$ cat config.mk
export PLATFORM = ihp-sg13g2
export DESIGN_NAME = reset_ticker
export DESIGN_NICKNAME = d
export VERILOG_FILES = /design/src/rtl/reset_ticker_pkg.sv /design/src/rtl/reset_ticker_tick_div.sv /design/src/rtl/reset_ticker.sv
export SDC_FILE = /design/constraint.sdc
export NUM_CORES = 1
export LEC_CHECK = 0
export BUFFER_PORTS_ARGS = -buffer_cell sg13g2_buf_2
export CAP_MARGIN = 20
export CORE_ASPECT_RATIO = 1.5
export CORE_MARGIN = 20
export CORE_UTILIZATION = 50
export CTS_CLUSTER_DIAMETER = 150
export DETAILED_ROUTE_END_ITERATION = 6
export PLACE_DENSITY = 0.71
export SLEW_MARGIN = 10
export SYNTH_ARGS = -nofsm -noshare
export SYNTH_HDL_FRONTEND = slang
export SYNTH_HIERARCHICAL = 1
export SYNTH_SLANG_ARGS = --single-unit
$ cat constraint.sdc
create_clock -name clk -period 5.5 [get_ports clk]
set_clock_uncertainty 0.2 [all_clocks]
set_input_delay 0.55 -clock clk [delete_from_list [all_inputs] [get_ports clk]]
set_output_delay 0.55 -clock clk [all_outputs]
set_load 0.01 [all_outputs]
$ cat src/rtl/reset_ticker_pkg.sv
// Shared constants for the reset ticker: FSM state encoding and parameter defaults.
// Latency: n/a (types and constants only).
// Backpressure: n/a.
package reset_ticker_pkg;

   // Two-state reset sequencer: HOLD keeps the downstream reset asserted.
   typedef enum logic {
      HOLD = 1'b0,
      RUN  = 1'b1
   } state_t;

   localparam int DEF_US_DIV      = 25;    // 25 MHz clk -> 1 us
   localparam int DEF_MS_DIV      = 1000;  // 1000 us -> 1 ms
   localparam int DEF_STRETCH     = 16;    // minimum reset pulse in clk cycles
   localparam int DEF_DEBOUNCE_MS = 10;    // button must be stable this many ms
   localparam int UPTIME_W        = 16;

   // Counter width able to hold 0..n-1, never narrower than one bit.
   function automatic int cnt_w(input int n);
      return (n <= 1) ? 1 : $clog2(n);
   endfunction

endpackage

$ cat src/rtl/reset_ticker_tick_div.sv
// Enabled modulo-DIV counter that pulses tick on its terminal count.
// Latency: tick is combinational from the count register (same cycle as count == DIV-1).
// Backpressure: none; the counter advances on every cycle where en is high.
module tick_div #(
   parameter int DIV   = 25,
   parameter int WIDTH = 5
) (
   input  logic clk,
   input  logic reset,
   input  logic en,
   output logic tick
);

   localparam logic [WIDTH-1:0] LAST = WIDTH'(DIV - 1);

   logic [WIDTH-1:0] cnt;

   // A divide-by-one instance sits permanently on its terminal count, so the
   // pulse is masked while reset is held to keep the reset-time outputs quiet.
   assign tick = en && (cnt == LAST) && !reset;

   // Count 0..DIV-1 on enabled cycles and wrap.
   always_ff @(posedge clk or posedge reset) begin
      if (reset) begin
         cnt <= '0;
      end else if (en) begin
         cnt <= (cnt == LAST) ? '0 : cnt + 1'b1;
      end
   end

endmodule

$ cat src/rtl/reset_ticker.sv
// Reset sequencer with stretched, debounced-button-driven downstream reset plus us/ms ticks and uptime.
// Latency: rst_out asserts asynchronously on reset, deasserts on the STRETCH-th edge; ticks are single-cycle pulses.
// Backpressure: none; free-running timebase, outputs are not flow-controlled.
module reset_ticker
   import reset_ticker_pkg::*;
#(
   parameter int US_DIV      = DEF_US_DIV,
   parameter int MS_DIV      = DEF_MS_DIV,
   parameter int STRETCH     = DEF_STRETCH,
   parameter int DEBOUNCE_MS = DEF_DEBOUNCE_MS
) (
   input  logic                clk,
   input  logic                reset,
   input  logic                btn,
   output logic                rst_out,
   output logic                ready,
   output logic                tick_us,
   output logic                tick_ms,
   output logic [UPTIME_W-1:0] uptime_ms
);

   localparam int US_W = cnt_w(US_DIV);
   localparam int MS_W = cnt_w(MS_DIV);
   localparam int ST_W = cnt_w(STRETCH);
   localparam int DB_W = cnt_w(DEBOUNCE_MS + 1);

   localparam logic [ST_W-1:0] ST_LAST = ST_W'(STRETCH - 1);
   localparam logic [DB_W-1:0] DB_MAX  = DB_W'(DEBOUNCE_MS);

   state_t            state;
   logic [ST_W-1:0]   stretch;
   logic              btn_m;
   logic              btn_s;
   logic [DB_W-1:0]   db_cnt;
   logic              btn_db;
   logic              btn_db_q;
   logic              btn_db_rise;

   // Microsecond divider free-runs; millisecond divider steps once per us tick.
   tick_div #(.DIV(US_DIV), .WIDTH(US_W)) u_us_div (
      .clk   (clk),
      .reset (reset),
      .en    (1'b1),
      .tick  (tick_us)
   );

   tick_div #(.DIV(MS_DIV), .WIDTH(MS_W)) u_ms_div (
      .clk   (clk),
      .reset (reset),
      .en    (tick_us),
      .tick  (tick_ms)
   );

   // Two-flop synchronizer bringing the raw button into the clk domain.
   always_ff @(posedge clk or posedge reset) begin
      if (reset) begin
         btn_m <= 1'b0;
         btn_s <= 1'b0;
      end else begin
         btn_m <= btn;
         btn_s <= btn_m;
      end
   end

   // Debounce: count whole milliseconds of continuous press, saturating at the threshold.
   always_ff @(posedge clk or posedge reset) begin
      if (reset) begin
         db_cnt <= '0;
      end else if (!btn_s) begin
         db_cnt <= '0;
      end else if (tick_ms && (db_cnt != DB_MAX)) begin
         db_cnt <= db_cnt + 1'b1;
      end
   end

   assign btn_db      = (db_cnt == DB_MAX);
   assign btn_db_rise = btn_db && !btn_db_q;

   // Sequencer: stretch reset in HOLD, release into RUN, re-enter HOLD on an accepted press.
   always_ff @(posedge clk or posedge reset) begin
      if (reset) begin
         state     <= HOLD;
         stretch   <= '0;
         rst_out   <= 1'b1;
         ready     <= 1'b0;
         uptime_ms <= '0;
         btn_db_q  <= 1'b0;
      end else begin
         btn_db_q <= btn_db;
         case (state)
            HOLD: begin
               uptime_ms <= '0;
               if (btn_db) begin
                  // A held button keeps restarting the stretch window; this also
                  // covers btn_db arriving on the cycle the window would expire.
                  stretch <= '0;
               end else if (stretch == ST_LAST) begin
                  state   <= RUN;
                  stretch <= '0;
                  rst_out <= 1'b0;
                  ready   <= 1'b1;
               end else begin
                  stretch <= stretch + 1'b1;
               end
            end
            RUN: begin
               if (btn_db_rise) begin
                  state     <= HOLD;
                  stretch   <= '0;
                  rst_out   <= 1'b1;
                  ready     <= 1'b0;
                  uptime_ms <= '0;
               end else if (tick_ms) begin
                  uptime_ms <= uptime_ms + 1'b1;
               end
            end
            default: begin
               state   <= HOLD;
               stretch <= '0;
               rst_out <= 1'b1;
               ready   <= 1'b0;
            end
         endcase
      end
   end

endmodule
==> results.py, run 1 <==
metrics = {
    "floorplan": {
        "die_h_um": 151.1,
        "coreArea_um2": 7773,
        "die_width_um": 114.0,
        "taps": 0,
        "ios": 23,
        "num_rows": 28,
        "start_util": 0.5289,
        "dieArea_um2": 17230,
    },
    "synthesis": {
        "ys_ff_latch": 45,
        "syn_avg_cell_area_um2": 17.42,
        "ys_types": 29,
        "synth_ff_type": "dfrbpq_1",
        "synth_area_um2": 4111,
        "synthTopCellsByArea": "dfrbpq_1 (54%), xnor2_1 (5.6%), o21ai_1 (4.2%)",
        "synth_top_area_cell": "dfrbpq_1",
        "synthCells": 236,
        "synth_most_common_cell": "dfrbpq_1",
        "synth_top_area_share": 0.5362,
        "synth_common_cells": "dfrbpq_1 (45), nand2_1 (23), o21ai_1 (19)",
        "yosysWarnings": 5,
        "seq_area_frac_synth": 0.5362,
    },
    "clocking": {
        "post-cts-setup-buffer-count": 0,
        "cts_buffers": 9,
        "cts_tree": "done",
        "clk_latency_ns": 0.23,
        "cts_max_level": 3,
        "clk_pin_slew_ns": 0.05,
        "clk_path_buf_depth": 2,
        "cts_resized": 0,
        "cts_sinks": 45,
        "clk_root_buffer_cell": "buf_4",
        "hold_buffers": 0,
    },
    "critical_path": {
        "start_kind": "register",
        "cp-end-kind": "output pin",
        "crit_required_ns": 4.75,
        "cp_data_arrival_time_ns": 2.03,
        "path_class": "register to output pin",
        "crit_fanout": 6,
        "r2r_cells": 10,
    },
    "global_route": {
        "gr-total-overflow": 0,
        "grt_max_degree": 9,
        "grt_busiest_layer": "Metal2",
        "grt_pass1_vias": 1775,
        "gr-usage-metal4": 0,
        "grt_use_metal2": 0.1491,
        "grtUsagemetal3": 0.07426,
        "antenna_found_initial": 0,
        "grt_pass1_wl_um": 10140,
        "grt_use_total": 0.05349,
    },
    "route": {
        "wl_metal4_um": 104,
        "postRouteWirelength_um": 6109,
        "first_iter_violations": 57,
        "avgRoutedWirePerCell_um": 21.97,
        "via_per_inst": 6.133,
        "wl_metal2_um": 3573,
        "drc": 0,
        "first_pass_iters": 4,
        "vias": 1705,
        "antenna_left": 0,
        "wl_metal3_um": 2431,
    },
    "placement": {
        "hpwl_um": 4607,
        "portBuffers": 22,
        "globalplace.congestion": 0.4818,
        "place_area_um2": 4338,
    },
    "timing": {
        "fmax_ghz": 0.3602,
        "slew-limit-headroom": 0.8297,
        "worst_pin_slew_ns": 0.4270,
        "rsz0062_at_grt": "false",
        "fin_setup_tns_ns": 0,
        "drv_fanout": 0,
        "hold_viol": 0,
        "post-route-min-period_ns": 2.776,
        "period_share": 0.5048,
        "whs_ns": 0.008655,
        "finalSetupViolCount": 0,
        "slew_viol_final": 0,
    },
    "cells_and_area": {
        "stdcell_area_um2": 4485,
        "syn2layout_area_growth_pct": 9.091,
        "fillers": 429,
        "postLayoutCoreUtil": 0.5770,
        "nets": 280,
        "drive_above_1_share": 0.1223,
        "diodes": 0,
    },
    "power_and_ir_drop": {
        "power.internal_mw": 0.5288,
        "seq_power_share": 0.747,
        "p_sw_frac": 0.1561,
        "finalPower_mw": 0.6269,
        "switchingPower_mw": 0.09786,
        "ir_drop_v": 0.001265,
        "power_density_nw_per_um2": 139.8,
        "total_leakage_power_nw": 222.9,
        "clkPwrFrac": 0.208,
        "combinationalPowerShare": 0.045,
    },
    "hold_path": {
        "min_path_type": "register to register",
        "whs_path_depth": 0,
    },
    "outcome": {
        "status": "completed",
    },
    "run": {
        "maxCapViolCount": 0,
    },
}
## per-stage QoR
step | cells | setup slack [ns]
6_report | 278 | 2.724
2_1_floorplan | 240 | 2.958
5_1_grt | 278 | 2.490
3_5_place_dp | 266 | 2.654
3_3_place_gp | 266 | 2.753
4_1_cts | 278 | 2.718
## worst max-delay path, stage by stage (launching register included)
cell and delay (ns):
dfrbpq_1 0.23, or2_2 0.17, nor4_2 0.16, and2_1 0.20, nand4_1 0.25, nor4_1 0.42, buf_1 0.23, buf_2 0.13
## sequential cells by signal, indices dropped and copies added (netlist names)
signal        flops
btn_m             1
db_cnt            4
stretch           4
ready             1
rst_out           1
u_ms_div/cnt     10
uptime_ms        16
btn_s             1
u_us_div/cnt      5
state             1
btn_db_q          1
## placed cells by master (no fill, tap or decap), drive strengths merged
| master | count |
|---|---|
| buf | 43 |
| nor2 | 15 |
| nor4 | 5 |
| a22oi | 4 |
| a221oi | 2 |
| nor2b | 8 |
| nand2 | 24 |
| a21oi | 9 |
| or4 | 4 |
| dfrbpq | 45 |
| nand3b | 3 |
| and2 | 6 |
| and4 | 5 |
| or2 | 1 |
| nand2b | 3 |
| and3 | 3 |
| nand3 | 15 |
| o21ai | 19 |
| or3 | 4 |
| nand4 | 15 |
| tiehi | 5 |
| xnor2 | 16 |
| inv | 17 |
| xor2 | 7 |
## layout make-up
| type | instances | area, um^2 | area share |
|---|---|---|---|
| tie | 5 | 36.29 | 0.008091 |
| multi-input combinational | 168 | 1735 | 0.3867 |
| clock inverter | 3 | 16.33 | 0.003641 |
| inverter | 14 | 76.20 | 0.01699 |
| sequential | 45 | 2205 | 0.4915 |
| timing repair buffer | 34 | 286.7 | 0.06392 |
| clock buffer | 9 | 130.6 | 0.02913 |
## final timing paths
| check | start | endpoint | slack, ns |
|---|---|---|---|
| setup / recovery | u_us_div/cnt[2]$_DFFE_PP0P_ | tick_ms | 2.72 |
| min in group asynchronous | reset | u_us_div/cnt[1]$_DFFE_PP0P_ | 0.44 |
| setup reg to reg | u_us_div/cnt[2]$_DFFE_PP0P_ | uptime_ms[13]$_DFFE_PP0P_ | 2.80 |
| max in group asynchronous | reset | uptime_ms[12]$_DFFE_PP0P_ | 4.26 |
| hold / removal | btn_m$_DFF_PP0_ | btn_s$_DFF_PP0_ | 0.009 |
| hold reg to reg | btn_m$_DFF_PP0_ | btn_s$_DFF_PP0_ | 0.009 |
## power by group through the flow
stage | clock (mW) | sequential, mW | combinational (mW)
global placement | 0 | 0.474 | 0.0277
CTS | 0.134 | 0.468 | 0.0282
finish | 0.130 | 0.468 | 0.0283
global route | 0.145 | 0.469 | 0.0306
floorplan | 0 | 0.469 | 0.0235
detailed placement | 0 | 0.473 | 0.0282
## layer usage
layer,part of all wire,up-vias
Metal1,-,941
Metal2,0.58,743
Metal3,0.40,21
Metal4,0.017,0
Metal5,0,-
## cells by family after synthesis
logic type                count (synthesis)  share of synthesized area
and+or+nand+nor                         111                     0.2613
AOI/OAI and AO/OA                        34                    0.07940
xor gates and xnor gates                 23                    0.08120
other                                     1                   0.001765
DFF                                      45                     0.5362
buffers and inverters                    22                    0.04016
Note: power is estimated with default switching activity, not from simulation.
==> run 2: changes to the inputs <==
==> constraint.sdc (replaced) <==
create_clock -name clk -period 2.7 [get_ports clk]
set_clock_uncertainty 0.2 [all_clocks]
set_input_delay 0.27 -clock clk [delete_from_list [all_inputs] [get_ports clk]]
set_output_delay 0.27 -clock clk [all_outputs]
set_load 0.01 [all_outputs]
==> results.py, run 2 (synthesis gave the netlist of run 1 again) <==
metrics = {
    "outcome": {
        "status": "completed",
    },
    "placement": {
        "globalplace.congestion": 0.4842,
        "hpwl_um": 4667,
        "place_area_um2": 4353,
        "portBuffers": 22,
        "place_inst": 268,
    },
    "clocking": {
        "cts_sinks": 45,
        "clk_pin_slew_ns": 0.05,
        "clk_latency_ns": 0.22,
        "cts_max_level": 3,
        "post-cts-setup-buffer-count": 0,
        "clk_root_buffer_cell": "buf_4",
        "cts_tree": "done",
        "cts_buffers": 9,
        "clk_path_buf_depth": 2,
    },
    "critical_path": {
        "start_kind": "register",
        "rr_startpoint": "u_us_div/cnt[2]$_DFFE_PP0P_",
        "crit_path_top_delay_cell": "nor4_1",
        "cp_data_arrival_time_ns": 1.75,
        "cp-end-kind": "output pin",
        "path_class": "register to output pin",
        "r2r-end": "uptime_ms[13]$_DFFE_PP0P_",
        "slowest_delay_ns": 0.30,
        "crit_fanout": 8,
        "path_cells": "or2_2 -> nor4_2 -> and2_1 -> nand4_1 -> nor4_1 -> buf_1 -> buf_2",
        "r2r_slack_ns": 0.49,
        "r2r_cells": 9,
        "crit_required_ns": 2.23,
    },
    "hold_path": {
        "whs_path_depth": 0,
        "min_path_type": "register to register",
        "min-delay-start": "btn_m$_DFF_PP0_",
        "holdPathEnd": "btn_s$_DFF_PP0_",
    },
    "route": {
        "drc": 0,
        "avgRoutedWirePerCell_um": 22.05,
        "antenna_left": 0,
        "first_iter_violations": 101,
        "postRouteWirelength_um": 6197,
        "vias": 1737,
        "via_per_inst": 6.181,
        "first_pass_iters": 4,
    },
    "timing": {
        "worst_pin_slew_ns": 0.3071,
        "fmax_ghz": 0.4509,
        "slew-limit-headroom": 0.8775,
        "post-route-min-period_ns": 2.218,
        "slew_viol_final": 0,
        "finalSetupViolCount": 0,
        "drv_fanout": 0,
        "period_share": 0.8214,
        "rsz0062_at_grt": "false",
        "hold_viol": 0,
        "fin_setup_tns_ns": 0,
        "whs_ns": 0.001579,
    },
    "cells_and_area": {
        "drive_above_1_share": 0.1210,
        "regMostFlops": "uptime_ms",
        "fillers": 409,
        "stdcell_area_um2": 4516,
        "layout.cells.most_common_list": "dfrbpq_1 (45), nand2_1 (23), buf_2 (22)",
        "largest_reg_flops": 16,
        "final_common_cell": "dfrbpq_1",
        "nets": 283,
        "diodes": 0,
        "syn2layout_area_growth_pct": 9.841,
        "instances_no_fill": 281,
        "top_regs": "uptime_ms: 16 flops, u_ms_div/cnt: 10 flops, u_us_div/cnt: 5 flops",
    },
    "power_and_ir_drop": {
        "ir_drop_v": 0.002118,
        "power_density_nw_per_um2": 283.3,
        "total_leakage_power_nw": 225.1,
    },
    "floorplan": {
        "coreArea_um2": 7773,
        "dieArea_um2": 17230,
        "die_width_um": 114.0,
        "ios": 23,
        "num_rows": 28,
        "die_h_um": 151.1,
        "start_util": 0.5289,
        "taps": 0,
    },
    "global_route": {
        "gr-total-overflow": 0,
        "grt_max_degree": 9,
        "grt_pass1_wl_um": 10320,
        "grt_use_total": 0.05503,
        "grt_pass1_vias": 1702,
        "antenna_found_initial": 0,
    },
    "run": {
        "maxCapViolCount": 0,
    },
}
==> run 2: cell types whose count changed in the layout (fill, tap and decap cells not counted) <==
cell	before	now
dlygate4sd3_1	0	1
buf_1	12	14
==> run 2: how the worst max path moves through the flow <==
stage	end	cells past startpoint	slack, ns	startpoint
6_report	tick_ms	7	0.48	u_us_div/cnt[2]$_DFFE_PP0P_
5_1_grt	uptime_ms[10]$_DFFE_PP0P_	9	0.23	u_us_div/cnt[2]$_DFFE_PP0P_
4_1_cts	tick_ms	7	0.46	u_us_div/cnt[2]$_DFFE_PP0P_
3_5_place_dp	uptime_ms[13]$_DFFE_PP0P_	9	0.50	u_us_div/cnt[2]$_DFFE_PP0P_
3_3_place_gp	uptime_ms[13]$_DFFE_PP0P_	9	0.56	u_us_div/cnt[2]$_DFFE_PP0P_
2_1_floorplan	uptime_ms[13]$_DFFE_PP0P_	11	0.32	u_us_div/cnt[2]$_DFFE_PP0P_
==> run 2: critical path: cells and delay by family, from the launching register on <==
| family | cells | cell delay, ns |
|---|---|---|
| buffers and inverters | 2 | 0.36 |
| DFF | 1 | 0.22 |
| and+or+nand+nor | 5 | 0.95 |
==> run 2: cell type report <==
class                           count  area [um^2]  area share
Clock buffer                        9        130.6     0.02893
Clock inverter                      3        16.33    0.003616
Inverter                           14        76.20     0.01687
Multi-Input combinational cell    168         1735      0.3841
Sequential cell                    45         2205      0.4881
Tie cell                            5        36.29    0.008035
Timing Repair Buffer               37        317.5     0.07031
==> run 2: metal layers <==
layer,GRT usage,up-vias,wire length [um]
Metal1,-,945,-
Metal2,0.1522,773,3585
Metal3,0.07727,19,2521
Metal5,0,-,0
Metal4,0,0,90
==> run 2: timing repair <==
action / 4_1_cts / 5_1_grt
gates resized for setup: 0 / 0
hold endpoints to repair: 1 / 0
hold buffers: 1 / 0
setup endpoints to repair: 0 / 0
==> run 2: stage by stage <==
| step | utilization | power [mW] | worst slack, ns |
|---|---|---|---|
| after floorplan | - | 1.003 | 0.3178 |
| after global placement | 0.5600 | 1.021 | 0.5632 |
| after detailed placement | 0.5600 | 1.022 | 0.5038 |
| after CTS | 0.5810 | 1.291 | 0.4554 |
| after global routing | 0.5810 | 1.330 | 0.2323 |
| final | 0.5810 | 1.279 | 0.4822 |
==> run 2: power by group <==
part | total [mW] | switching, mW | internal (mW)
sequential | 0.950 | 0.0247 | 0.925
combinational | 0.0605 | 0.0338 | 0.0267
clock | 0.268 | 0.142 | 0.126
==> run 3: changes to the inputs <==
--- a/config.mk
+++ b/config.mk
@@ -5,6 +5,7 @@
 export SDC_FILE = /design/constraint.sdc
 export NUM_CORES = 1
 export LEC_CHECK = 0
+export ABC_AREA = 1
 export BUFFER_PORTS_ARGS = -buffer_cell sg13g2_buf_2
 export CAP_MARGIN = 20
 export CORE_ASPECT_RATIO = 1.5
@@ -12,7 +13,7 @@
 export CORE_UTILIZATION = 50
 export CTS_CLUSTER_DIAMETER = 150
 export DETAILED_ROUTE_END_ITERATION = 6
-export PLACE_DENSITY = 0.71
+export PLACE_DENSITY = 0.72
 export SLEW_MARGIN = 10
 export SYNTH_ARGS = -nofsm -noshare
 export SYNTH_HDL_FRONTEND = slang
==> constraint.sdc (replaced) <==
create_clock -name clk -period 2.2 [get_ports clk]
set_clock_uncertainty 0.2 [all_clocks]
set_input_delay 0.22 -clock clk [delete_from_list [all_inputs] [get_ports clk]]
set_output_delay 0.22 -clock clk [all_outputs]
set_load 0.01 [all_outputs]
==> results.py, run 3 <==
metrics = {
    "floorplan": {
        "taps": 0,
        "num_rows": 27,
        "ios": 23,
        "start_util": 0.5295,
        "die_h_um": 147.3,
        "coreArea_um2": 7250,
        "die_width_um": 111.5,
        "dieArea_um2": 16430,
    },
    "critical_path": {
        "crit_required_ns": 2.11,
        "cp-end-kind": "register",
        "r2r-end": "uptime_ms[8]$_DFFE_PP0P_",
        "crit_fanout": 6,
        "rr_startpoint": "u_us_div/cnt[3]$_DFFE_PP0P_",
        "path_class": "register to register",
        "start_kind": "register",
        "cp_data_arrival_time_ns": 1.94,
        "r2r_slack_ns": 0.17,
        "r2r_cells": 15,
    },
    "global_route": {
        "gr-total-overflow": 0,
        "gr-usage-metal4": 0,
        "grt_pass1_wl_um": 9093,
        "grt_use_total": 0.05020,
        "grt_pass1_vias": 1551,
        "grt_use_metal2": 0.1413,
        "grt_max_degree": 9,
        "grtUsagemetal3": 0.06878,
        "grt_busiest_layer": "Metal2",
        "antenna_found_initial": 0,
    },
    "timing": {
        "post-route-min-period_ns": 2.028,
        "whs_ns": -0.0009476,
        "slew-limit-headroom": 0.8973,
        "fin_ws_ns": 0.1722,
        "drv_fanout": 0,
        "period_share": 0.9217,
        "fmax_ghz": 0.4932,
        "hold_viol": 1,
        "worst_pin_slew_ns": 0.2575,
        "finalSetupViolCount": 0,
        "slew_viol_final": 0,
        "rsz0062_at_grt": "false",
        "fin_setup_tns_ns": 0,
    },
    "clocking": {
        "clk_latency_ns": 0.23,
        "clk_path_buf_depth": 2,
        "cts_tree": "done",
        "cts_sinks": 45,
        "cts_buffers": 9,
        "clk_root_buffer_cell": "buf_4",
        "clk_pin_slew_ns": 0.05,
        "cts_max_level": 3,
    },
    "cells_and_area": {
        "diodes": 0,
        "stdcell_area_um2": 4297,
        "postLayoutCoreUtil": 0.5926,
        "nets": 285,
        "syn2layout_area_growth_pct": 11.91,
        "layout.cells.most_common_list": "dfrbpq_1 (45), inv_1 (33), nand2_1 (26), nor2_1 (26), buf_2 (23)",
        "top_regs": "uptime_ms: 16 flops, u_ms_div/cnt: 10 flops, u_us_div/cnt: 5 flops",
        "final_common_cell": "dfrbpq_1",
        "instances_no_fill": 283,
        "regMostFlops": "uptime_ms",
        "largest_reg_flops": 16,
        "drive_above_1_share": 0.2014,
    },
    "route": {
        "vias": 1552,
        "postRouteWirelength_um": 5698,
        "via_per_inst": 5.484,
        "avgRoutedWirePerCell_um": 20.13,
        "antenna_left": 0,
        "first_iter_violations": 63,
        "first_pass_iters": 4,
        "drc": 0,
    },
    "synthesis": {
        "synth_most_common_cell": "dfrbpq_1",
        "synth_top_area_share": 0.5742,
        "synth_common_cells": "dfrbpq_1 (45), inv_1 (30), nor2_1 (28)",
        "synthCells": 234,
        "seq_area_frac_synth": 0.5742,
        "synth_area_um2": 3839,
        "yosysWarnings": 5,
        "synth_ff_type": "dfrbpq_1",
        "ys_ff_latch": 45,
        "syn_avg_cell_area_um2": 16.41,
        "synthTopCellsByArea": "dfrbpq_1 (57%), nor2_1 (5.3%), nand2_1 (4.9%)",
        "synth_top_area_cell": "dfrbpq_1",
        "ys_types": 27,
    },
    "placement": {
        "pre_cts_ws_ns": 0.1590,
        "globalplace.congestion": 0.5047,
        "hpwl_um": 4456,
        "portBuffers": 22,
        "place_area_um2": 4124,
        "place_inst": 269,
    },
    "outcome": {
        "status": "finished, violations left",
        "violations": "negative hold slack",
    },
    "hold_path": {
        "min-delay-start": "btn_m$_DFF_PP0_",
        "min_path_type": "register to register",
        "holdPathEnd": "btn_s$_DFF_PP0_",
        "whs_path_depth": 0,
    },
    "power_and_ir_drop": {
        "ir_drop_v": 0.004482,
        "finalPower_mw": 1.613,
        "power_density_nw_per_um2": 375.4,
        "total_leakage_power_nw": 203.3,
    },
    "run": {
        "maxCapViolCount": 0,
    },
}
[run 3: worst max-delay path, stage by stage, from the launching register on]
cell and delay (ns):
dfrbpq_1 0.20, nand2_1 0.05, inv_1 0.05, nand3_1 0.15
nor2_2 0.08, nand3_1 0.15, nor2b_2 0.12, nand4_1 0.15
nor2_2 0.08, inv_1 0.09, nor3_2 0.17, inv_1 0.09
nor2_2 0.08, and2_1 0.12, o21ai_1 0.06, nor2b_1 0.06
[run 3: worst max path at each step]
stage	cells past startpoint	end	start	slack, ns
floorplan	14	uptime_ms[8]$_DFFE_PP0P_	u_us_div/cnt[1]$_DFFE_PP0P_	0.04
global placement	14	uptime_ms[8]$_DFFE_PP0P_	u_us_div/cnt[0]$_DFFE_PP0P_	0.21
detailed placement	14	uptime_ms[8]$_DFFE_PP0P_	u_us_div/cnt[1]$_DFFE_PP0P_	0.16
CTS	14	uptime_ms[8]$_DFFE_PP0P_	u_us_div/cnt[1]$_DFFE_PP0P_	0.14
global route	14	uptime_ms[12]$_DFFE_PP0P_	u_us_div/cnt[3]$_DFFE_PP0P_	0.006
finish	15	uptime_ms[8]$_DFFE_PP0P_	u_us_div/cnt[3]$_DFFE_PP0P_	0.17
[run 3: where the power goes]
group          switching [mW]  internal, mW
clock                   0.172         0.154
combinational          0.0544        0.0451
sequential             0.0320          1.16
total                   0.258          1.35
[run 3: final cells by class]
class / count / area (um^2)
tie cells: 6 / 43.55
multi-input cells: 153 / 1412
repair buffers: 33 / 290.3
clock buffers: 9 / 130.6
clock inverters: 3 / 16.33
inverters: 34 / 199.6
fillers: 390 / 2954
flip-flops and latches: 45 / 2205
[run 3: metal layers]
metal,vias up,part of all wire,wire length [um]
Metal1,878,-,-
Metal2,652,0.60,3406
Metal3,22,0.38,2191
Metal4,0,0.018,101
Metal5,-,0,0
[run 3: repair_timing]
| item | in CTS | in global routing |
|---|---|---|
| resized for setup | 0 | 1 |
| hold buffers | 1 | 0 |
| endpoints found under the setup margin | 0 | 4 |
| setup buffers | 0 | 1 |
| hold endpoints to repair | 1 | 0 |
[run 3: logic make-up (layout without fill, tap and decap cells)]
logic type                Yosys count  count (layout)  share of synthesized area
AOI/OAI and AO/OA                  24              24                    0.05859
xor gates and xnor gates            5               5                    0.01890
buffers and inverters              35              79                    0.05813
DFF                                45              45                     0.5742
other                               1               6                   0.001890
and+or+nand+nor                   124             124                     0.2883
